**config.mk**
```make
export PLATFORM = asap7
export DESIGN_NAME = jtag_mem_ctrl
export DESIGN_NICKNAME = d
export VERILOG_FILES = /design/src/rtl/jtag_mem_ctrl.sv
export SDC_FILE = /design/constraint.sdc
export NUM_CORES = 1
export LEC_CHECK = 0
export ABC_AREA = 1
export ABC_CLOCK_PERIOD_IN_PS = 345
export BUFFER_PORTS_ARGS = -buffer_cell BUFx4_ASAP7_75t_R
export CAP_MARGIN = 25
export CORE_ASPECT_RATIO = 1.1
export CORE_MARGIN = 1
export CORE_UTILIZATION = 60
export CORNER = TC
export DETAILED_ROUTE_END_ITERATION = 10
export GPL_TIMING_DRIVEN = 0
export HOLD_SLACK_MARGIN = 6.0
export PLACE_DENSITY = 0.82
export SKIP_CTS_REPAIR_TIMING = 1
export SLEW_MARGIN = 10
export SYNTH_ARGS = -nofsm -noshare
export SYNTH_HDL_FRONTEND = slang
export SYNTH_SLANG_ARGS = --single-unit
```
**constraint.sdc**
```tcl
# times in ps, capacitances in fF
create_clock -name TCK -period 345 [get_ports TCK]
set_input_delay 34.5 -clock TCK [delete_from_list [all_inputs] [get_ports TCK]]
set_output_delay 34.5 -clock TCK [all_outputs]
set_load 1 [all_outputs]
```
**src/rtl/jtag_mem_ctrl.sv**
```systemverilog
// JTAG-to-memory access controller behind a BSCANE2 USER data register.
// Decodes scanned commands into single-word req/ack memory transactions, all in the TCK domain.
module jtag_mem_ctrl #(
  parameter int AW      = 16,
  parameter int DW      = 32,
  parameter int TIMEOUT = 255
) (
  input  logic          TCK,
  input  logic          rst_top,
  input  logic          SEL,
  input  logic          CAPTURE,
  input  logic          SHIFT,
  input  logic          UPDATE,
  input  logic          RESET,
  input  logic          TDI,
  output logic          TDO,
  output logic          mem_req,
  output logic          mem_we,
  output logic [AW-1:0] mem_addr,
  output logic [DW-1:0] mem_wdata,
  input  logic [DW-1:0] mem_rdata,
  input  logic          mem_ack,
  output logic          busy
);

  localparam int        L    = 2 + AW + DW;
  localparam logic [15:0] LAST = 16'(TIMEOUT - 1);

  typedef enum logic [1:0] {IDLE, ACCESS, DONE} state_t;
  typedef enum logic [1:0] {OP_CLR = 2'b00, OP_WR = 2'b01, OP_RD = 2'b10, OP_RD_INC = 2'b11} op_t;

  state_t        state;
  logic [L-1:0]  sr;
  logic          err;
  logic [AW-1:0] addr_ptr;
  logic [DW-1:0] rdata_q;
  logic [15:0]   cnt;
  logic          auto_inc;

  op_t           cmd_op;
  logic [AW-1:0] cmd_addr;
  logic [DW-1:0] cmd_data;

  assign cmd_op   = op_t'(sr[L-1:L-2]);
  assign cmd_addr = sr[L-3:DW];
  assign cmd_data = sr[DW-1:0];

  // TDO must present sr[0] before the shift edge, so it stays combinational.
  assign TDO  = sr[0];
  assign busy = (state != IDLE);

  // NOTE: all sequential state uses non-blocking assignments so every register
  // samples pre-edge values, regardless of statement order.
  always_ff @(posedge TCK or negedge rst_top) begin
    if (!rst_top) begin
      sr <= '0;
    end else if (SEL && CAPTURE) begin
      sr <= {err, busy, addr_ptr, rdata_q};
    end else if (SEL && SHIFT) begin
      sr <= {TDI, sr[L-1:1]};
    end
  end

  always_ff @(posedge TCK or negedge rst_top) begin
    if (!rst_top) begin
      state     <= IDLE;
      mem_req   <= 1'b0;
      mem_we    <= 1'b0;
      mem_addr  <= '0;
      mem_wdata <= '0;
      err       <= 1'b0;
      addr_ptr  <= '0;
      rdata_q   <= '0;
      cnt       <= '0;
      auto_inc  <= 1'b0;
    end else if (RESET) begin
      // Test-Logic-Reset aborts the access but keeps err, addr_ptr and rdata_q.
      state   <= IDLE;
      mem_req <= 1'b0;
      cnt     <= '0;
    end else begin
      case (state)
        IDLE: begin
          if (SEL && UPDATE) begin
            case (cmd_op)
              OP_CLR: err <= 1'b0;
              OP_WR: begin
                mem_we    <= 1'b1;
                mem_addr  <= cmd_addr;
                mem_wdata <= cmd_data;
                addr_ptr  <= cmd_addr;
              end
              OP_RD: begin
                mem_we   <= 1'b0;
                mem_addr <= cmd_addr;
                addr_ptr <= cmd_addr;
              end
              OP_RD_INC: begin
                mem_we   <= 1'b0;
                mem_addr <= addr_ptr;
              end
            endcase
            if (cmd_op != OP_CLR) begin
              state    <= ACCESS;
              mem_req  <= 1'b1;
              cnt      <= '0;
              auto_inc <= (cmd_op == OP_RD_INC);
            end
          end
        end
        ACCESS: begin
          if (SEL && UPDATE) err <= 1'b1;
          // An ack on the final timeout edge takes priority over the timeout.
          if (mem_ack) begin
            mem_req <= 1'b0;
            state   <= DONE;
            if (!mem_we) rdata_q <= mem_rdata;
          end else if (cnt == LAST) begin
            mem_req <= 1'b0;
            err     <= 1'b1;
            state   <= DONE;
          end else begin
            cnt <= cnt + 16'd1;
          end
        end
        default: begin
          if (SEL && UPDATE) err <= 1'b1;
          if (auto_inc) addr_ptr <= addr_ptr + AW'(1);
          state <= IDLE;
        end
      endcase
    end
  end

endmodule
```
# After elaboration in Yosys (flattened, before gate mapping)

Index checks and enable logic that the tools add are counted.

Add/subtract/negate cells: 2
Muxes and demuxes: 32
Equality and inequality tests: 13
Reduce and logical (&&, ||, !) cells: 24
Bitwise logic cells: 3

Operator list:

| cell                                                   | number |
|---|---|
| two-way mux 16 bit                                     | 8 |
| two-way mux 50 bit                                     | 2 |
| one-hot mux 16 bit (2 select lines)                    | 3 |
| adder 16 x 1 -> 16 bit (second input constant)         | 2 |
| AND reduction 4 bit                                    | 6 |
| equality test 16 x 8 -> 1 bit (second input constant)  | 1 |
| inequality test 3 bit (second input constant)          | 4 |
| nonzero test 2 bit                                     | 6 |
| two-way mux 1 bit                                      | 10 |
| two-way mux 2 bit                                      | 5 |
| AND reduction 5 bit                                    | 2 |
| one-hot mux 1 bit (2 select lines)                     | 3 |
| AND reduction 3 bit                                    | 2 |
| equality test 2 x 1 -> 1 bit (second input constant)   | 2 |
| equality test 2 bit (second input constant)            | 2 |
| zero test 2 bit                                        | 2 |
| inequality test 2 bit (second input constant)          | 2 |
| inequality test 4 bit (second input constant)          | 1 |
| one-hot mux 2 bit (2 select lines)                     | 1 |
| OR reduction 2 bit                                     | 2 |
| logical AND 1 bit                                      | 3 |
| inverter 1 bit                                         | 3 |
| nonzero test 3 bit                                     | 1 |
| inequality test 2 x 1 -> 1 bit (second input constant) | 1 |

Register bits after elaboration: 168
Word-level logic and storage cells: 85
Output and inout bits: 52

# Longest topological paths before layout

Gate-level depths: netlist (run 1).

Word-level depth: 5
Gate-level depth with buffers: 10

# Worst setup path before layout (run 1)

OpenSTA, ideal clock, no wires.

Path kind: register -> register
Start point: register state[1]
End point: register addr_ptr[1]
Required time: 326.1 ps
Slack: 62.4 ps
Data arrival time: 263.7 ps
Buffers on the path: 2
Stages on the path, launching flop included: 9
Cell sequence: DFFASRHQNx1 -> NAND2x1 -> BUFx3 -> OA21x2 -> NAND2x2 -> INVx2 -> BUFx3 -> AO21x1 -> OA21x2

Longest elaborated chain between the ends: 3

RTL lines:

| element                                                         | RTL line | text |
|---|---|---|
| start: declaration                                              | 32       | `state_t state;` |
| start signal: assignment                                        | 66       | `state <= IDLE;` |
| start signal: assignment                                        | 78       | `state <= IDLE;` |
| start signal: assignment                                        | 104      | `state <= ACCESS;` |
| zero test 2 bit or equality test 2 x 1 -> 1 bit (tied branches) | 82       | `case (state)` |
| inequality test 2 bit (no source line) (tied with other cells)  | -        |  |
| AND reduction 5 bit (no source line)                            | -        |  |
| end signal: assignment                                          | 91       | `addr_ptr <= cmd_addr;` |
| end signal: assignment                                          | 96       | `addr_ptr <= cmd_addr;` |
| end signal: assignment                                          | 128      | `if (auto_inc) addr_ptr <= addr_ptr + AW'(1);` |
| end: declaration                                                | 35       | `logic [AW-1:0] addr_ptr;` |

Several ways; a longest one is shown, not always the timed one.
A chain may end at the register's enable or synchronous reset.

# Worst setup path after layout (run 1)

Ends and elaborated chain as after synthesis.

==> results of run 1 <==
[how the worst max path moves through the flow]
stage,from,end,depth (start not counted)
finish,state[1]$_DFFE_PN0P_,addr_ptr[1]$_DFFE_PN0P_,8
global route,state[1]$_DFFE_PN0P_,addr_ptr[1]$_DFFE_PN0P_,8
floorplan,state[1]$_DFFE_PN0P_,addr_ptr[1]$_DFFE_PN0P_,8
CTS,state[1]$_DFFE_PN0P_,busy,4
detailed placement,state[1]$_DFFE_PN0P_,addr_ptr[1]$_DFFE_PN0P_,8
global placement,state[1]$_DFFE_PN0P_,addr_ptr[1]$_DFFE_PN0P_,8
[cell families after synthesis]
kind of cell / count (synthesis) / synth area share (%)
AOI/OAI and AO/OA: 306 / 24.27
xor gates and xnor gates: 5 / 0.6182
buffers and inverters: 209 / 8.565
DFF: 168 / 49.10
other: 1 / 0.03372
and+or+nand+nor: 239 / 17.42
[critical path, stage by stage, from the launching register on]
cell	delay (ps)
DFFASRHQNx1	75
NAND2x1	32
BUFx4f	43
OA21x2	34
NAND2x2	19
INVx2	18
BUFx3	35
AO21x1	23
OA21x2	21
[final cells by class]
type / count / area [um^2] / area share, %
Inverter: 159 / 7.086 / 4.353
Multi-Input combinational cell: 550 / 54.88 / 33.72
Timing Repair Buffer: 190 / 17.28 / 10.61
Buffer: 49 / 3.980 / 2.445
Clock inverter: 13 / 1.604 / 0.9853
Clock buffer: 19 / 3.645 / 2.239
Sequential cell: 168 / 63.69 / 39.13
Tap cell: 112 / 3.266 / 2.006
Tie cell: 168 / 7.348 / 4.515
[per-layer routing]
metal  track usage, %  vias up  wire (um)
M1                  -     3604          -
M2              24.41     5280        865
M3              24.85      672       1463
M4              3.169       67        281
M5              2.280        0         50
M6                  0        0          0
M7                  0        -          0
[report_power, final]
| group | leakage [uW] | total, uW | switching, uW | internal [uW] |
|---|---|---|---|---|
| Combinational | 0.0757 | 824 | 367 | 457 |
| Clock | 0.00717 | 487 | 245 | 242 |
| Sequential | 0.0299 | 992 | 159 | 834 |
| Total | 0.113 | 2300 | 770 | 1530 |
[synth_stat cells, types with 5 or more instances]
cell / count
AND2x2: 20
AND3x1: 15
AO21x1: 148
AO221x1: 7
AO22x1: 14
AO32x1: 27
AOI21x1: 19
BUFx2: 40
BUFx3: 6
DFFASRHQNx1: 168
INVx1: 151
INVx2: 7
NAND2x1: 69
NAND2x2: 7
NAND3x1: 6
NOR2x1: 101
NOR3x1: 6
OA21x2: 34
OAI21x1: 48
OR3x1: 5
[state kept, by name (all words and copies together) (netlist names)]
name       flops
sr            50
mem_wdata     32
rdata_q       32
addr_ptr      16
cnt           16
mem_addr      16
state          2
auto_inc       1
err            1
mem_req        1
mem_we         1
[through the flow]
| stage | TNS (ps) | hold WS, ps |
|---|---|---|
| global route | 0 | 5.517 |
| floorplan | 0 | 13.34 |
| global placement | 0 | 57.07 |
| detailed placement | 0 | 54.27 |
| finish | 0 | 8.455 |
| CTS | -4.968 | -39.47 |
==> impl_metrics.toml, run 1 <==
[layout]
instances_no_fill = 1428
design_area_um2 = 162.8
antenna_cells = 0
final_cell_mix = "DFFASRHQNx1, TIEHIx1, INVx1"
drive_above_1_share_pct = 27.05
layout.nets = 1344
n_fill_cell = 1038
syn2layout_area_growth_pct = 25.48
final_util_pct = 76.97

[yosys]
ys_warn_count = 1
syn_inst = 928
synth.top_cell.area_share_pct = 49.10
synth_area_leader_cell = "DFFASRHQNx1"
yosys-top-cells-area = "DFFASRHQNx1, AO21x1, NOR2x1"
synthFlopType = "DFFASRHQNx1"
syn-mean-instance-area_um2 = 0.1398
ys_ff_latch = 168
synth.distinct_cells = 34
async_reset_ff_share_pct = 100.0
yosysSeqAreaShare_pct = 49.10
synth_area_um2 = 129.7

[die]
fp.coreArea_um2 = 211.5
io_pins = 93
die_w_um = 16.02
num_rows = 56
dieArea_um2 = 279.1
die_h_um = 17.42
start_util_pct = 61.34

[worst_setup_path]
critPathKind = "reg2reg"
worstSetupStartpointType = "flop"
worstPathRequired_ps = 410
ff2ff_path_depth = 8
rrSetupSlack_ps = 21
reg2reg_from = "state[1]$_DFFE_PN0P_"
end_kind = "flop"
arrival_ps = 389
crit_fanout = 19
r2r_end = "addr_ptr[1]$_DFFE_PN0P_"

[min_path]
hold_path_class = "in2reg"
holdPathEnd = "rdata_q[25]$_DFFE_PN0P_"
hp-start = "mem_rdata[25]"
hold_depth = 4

[cts]
cts_tree = "built"
clock_latency_ps = 86
htreeDepth = 4
cts_root_buf = "BUFx4"
clk_path_buf_depth = 2
path_clk_slew_ps = 20
cts_sinks = 168
cts_buffers = 17

[sta]
worst_slew_pin_slew_ps = 204.6
min_period_ps = 324.1
post-route-period-util_pct = 93.95
maxSlewHeadroom_pct = 36.05
fmax_ghz = 3.085
drv_slew = 0
finalHoldViolCount = 0
finClkSkew_ps = 5.674
rsz0062_at_grt = "no"
setup_viol = 0
fin_ws_ps = 20.88

[place]
post-place-ws_ps = 39.71
gp_congestion = 0.5782
postPlaceCellArea_um2 = 150.6
dp_cells = 1301
dp_hpwl_mm = 1.849
port_buffers = 92

[global_route]
grt_overflow = 0
grt_usage_pct = 11.24
grt_start_max_net_pins = 66
grt_pass1_vias = 8498
grt_pass1_wl_mm = 4.093

[drt]
ant_nets = 0
drc = 0
dr.pass1.iters = 4
drt_wl_total_mm = 2.662
vias_per_cell = 6.739
vias = 9623
wl_per_cell_um = 1.864
drtIter0Drc = 283

[power_and_ir_drop]
power.total_uw = 2303
p_per_area_nw_per_um2 = 14150
vdd_drop_max_uv = 4939
leakagePower_uw = 0.1127

[job]
maxCapViolCount = 0

[outcome]
status = "finished clean"
(Power assumes the default switching activity.)
==> run 2, diff against run 1 <==
Settings changed: BUFFER_PORTS_ARGS -buffer_cell BUFx4_ASAP7_75t_R to -buffer_cell BUFx3_ASAP7_75t_R.
==> impl_metrics.toml, run 2 (same netlist as run 1, synthesis figures left out) <==
[drt]
ant_nets = 0
dr.pass1.iters = 4
drtIter0Drc = 293
wl_m4_um = 319
vias_per_cell = 6.754
drc = 0
vias = 9767
dr_wl_m3_mm = 1.482
wirelength_m2_um = 879
wl_per_cell_um = 1.901
drt_wl_total_mm = 2.749

[layout]
instances_no_fill = 1446
largest_reg_flops = 50
syn2layout_area_growth_pct = 26.57
antenna_cells = 0
design_area_um2 = 164.2
final_cell_mix = "DFFASRHQNx1, TIEHIx1, BUFx2"
top_register = "sr"
top_regs = "sr x50, mem_wdata x32, rdata_q x32"
drive_above_1_share_pct = 28.04
final_util_pct = 77.64
layout.nets = 1362

[sta]
min_period_ps = 333.4
fmax_ghz = 3.000
drv_slew = 0
finalHoldViolCount = 0
finClkSkew_ps = 6.724
maxSlewHeadroom_pct = 42.20
worst_slew_pin_slew_ps = 185.0
fin_setup_tns_ps = 0
rsz0062_at_grt = "no"
setup_viol = 0
post-route-period-util_pct = 96.63

[job]
maxCapViolCount = 0

[power_and_ir_drop]
p_switching_uw = 803.9
p_int_uw = 1530
power.total_uw = 2334
vdd_drop_max_uv = 4946
p_per_area_nw_per_um2 = 14220
leakagePower_uw = 0.1127
netSwitchingFraction_pct = 34.44
comb_power_share_pct = 35.7
pwr-share-clk_pct = 21.9
seqPwrFrac_pct = 42.4

[outcome]
status = "finished clean"

[global_route]
grt_pass1_wl_mm = 4.100
grt_usage_pct = 11.26
grt_start_max_net_pins = 66
grt_pass1_vias = 8548
grt_overflow = 0

[cts]
clk_path_buf_depth = 2
clock_latency_ps = 87
cts_root_buf = "BUFx4"
cts_sinks = 168
path_clk_slew_ps = 18
cts_tree = "built"
htreeDepth = 4
cts_buffers = 17

[min_path]
holdPathEnd = "sr[0]$_DFFE_PN0P_"
hold_depth = 4
hp-start = "CAPTURE"
hold_path_class = "in2reg"

[die]
fp.coreArea_um2 = 211.5
die_w_um = 16.02
die_h_um = 17.42
io_pins = 93
start_util_pct = 61.34
dieArea_um2 = 279.1
num_rows = 56

[worst_setup_path]
crit_fanout = 19
critPathKind = "reg2reg"
worstSetupStartpointType = "flop"
reg2reg_from = "state[1]$_DFFE_PN0P_"
arrival_ps = 399
rrSetupSlack_ps = 12
r2r_end = "addr_ptr[1]$_DFFE_PN0P_"
ff2ff_path_depth = 8
end_kind = "flop"
worstPathRequired_ps = 411

[place]
gp_congestion = 0.5793
postPlaceCellArea_um2 = 149.2
port_buffers = 92
dp_hpwl_mm = 1.828
dp_cells = 1301
-- run 2: changes by cell type in the layout (fill, tap and decap cells not counted), moves of 2 or more --
cell	before	now
BUFx4	92	1
INVx3	3	1
INVx8	1	3
INVx6	5	0
CKINVDCx5p33	0	3
BUFx3	5	97
BUFx2	136	153
-- run 2: final cells by class --
cell class	instances	area, um^2
inverters	159	7.086
fillers	964	47.28
well taps	112	3.266
clock buffers	18	3.543
clock inverters	14	3.164
tie cells	168	7.348
multi-input cells	550	54.88
repair buffers	208	17.26
flip-flops and latches	168	63.69
plain buffers	49	3.951
-- run 2: worst max-delay path by stage --
stage                                    start                 endpoint  cells past startpoint
final                     state[1]$_DFFE_PN0P_  addr_ptr[1]$_DFFE_PN0P_                      8
after global routing      state[1]$_DFFE_PN0P_  addr_ptr[1]$_DFFE_PN0P_                      8
after CTS                 state[1]$_DFFE_PN0P_                     busy                      4
after detailed placement  state[1]$_DFFE_PN0P_  addr_ptr[1]$_DFFE_PN0P_                      8
after global placement    state[1]$_DFFE_PN0P_  addr_ptr[1]$_DFFE_PN0P_                      8
after floorplan           state[1]$_DFFE_PN0P_  addr_ptr[1]$_DFFE_PN0P_                      8
-- run 2: layer usage --
layer	global-route usage [%]	vias to the layer above	share of wire (%)
M1	-	3640	-
M2	25.06	5318	32
M3	24.24	728	54
M4	3.183	77	12
M5	2.529	2	2.4
M6	0	2	0
M7	0	-	0.036
-- run 2: through the flow --
stage / worst slack (ps) / hold WS (ps)
after detailed placement: 39.64 / 50.73
after CTS: 3.641 / -42.85
after floorplan: 62.40 / 13.34
after global placement: 41.61 / 57.10
after global routing: 2.070 / 7.317
final: 11.64 / 11.20
-- run 2: critical path, stage by stage, from the launching register on --
cell and delay (ps):
DFFASRHQNx1 75, NAND2x1 32, BUFx3 48, OA21x2 37, NAND2x2 19, INVx2 19, BUFx3 35, AO21x1 23
OA21x2 21
-- run 2: power groups by stage --
stage | combinational, uW | clock [uW] | sequential, uW
after floorplan | 538 | 0 | 980
after global placement | 733 | 0 | 1000
after detailed placement | 746 | 0 | 1000
after CTS | 752 | 513 | 988
after global routing | 875 | 532 | 1000
final | 832 | 512 | 990
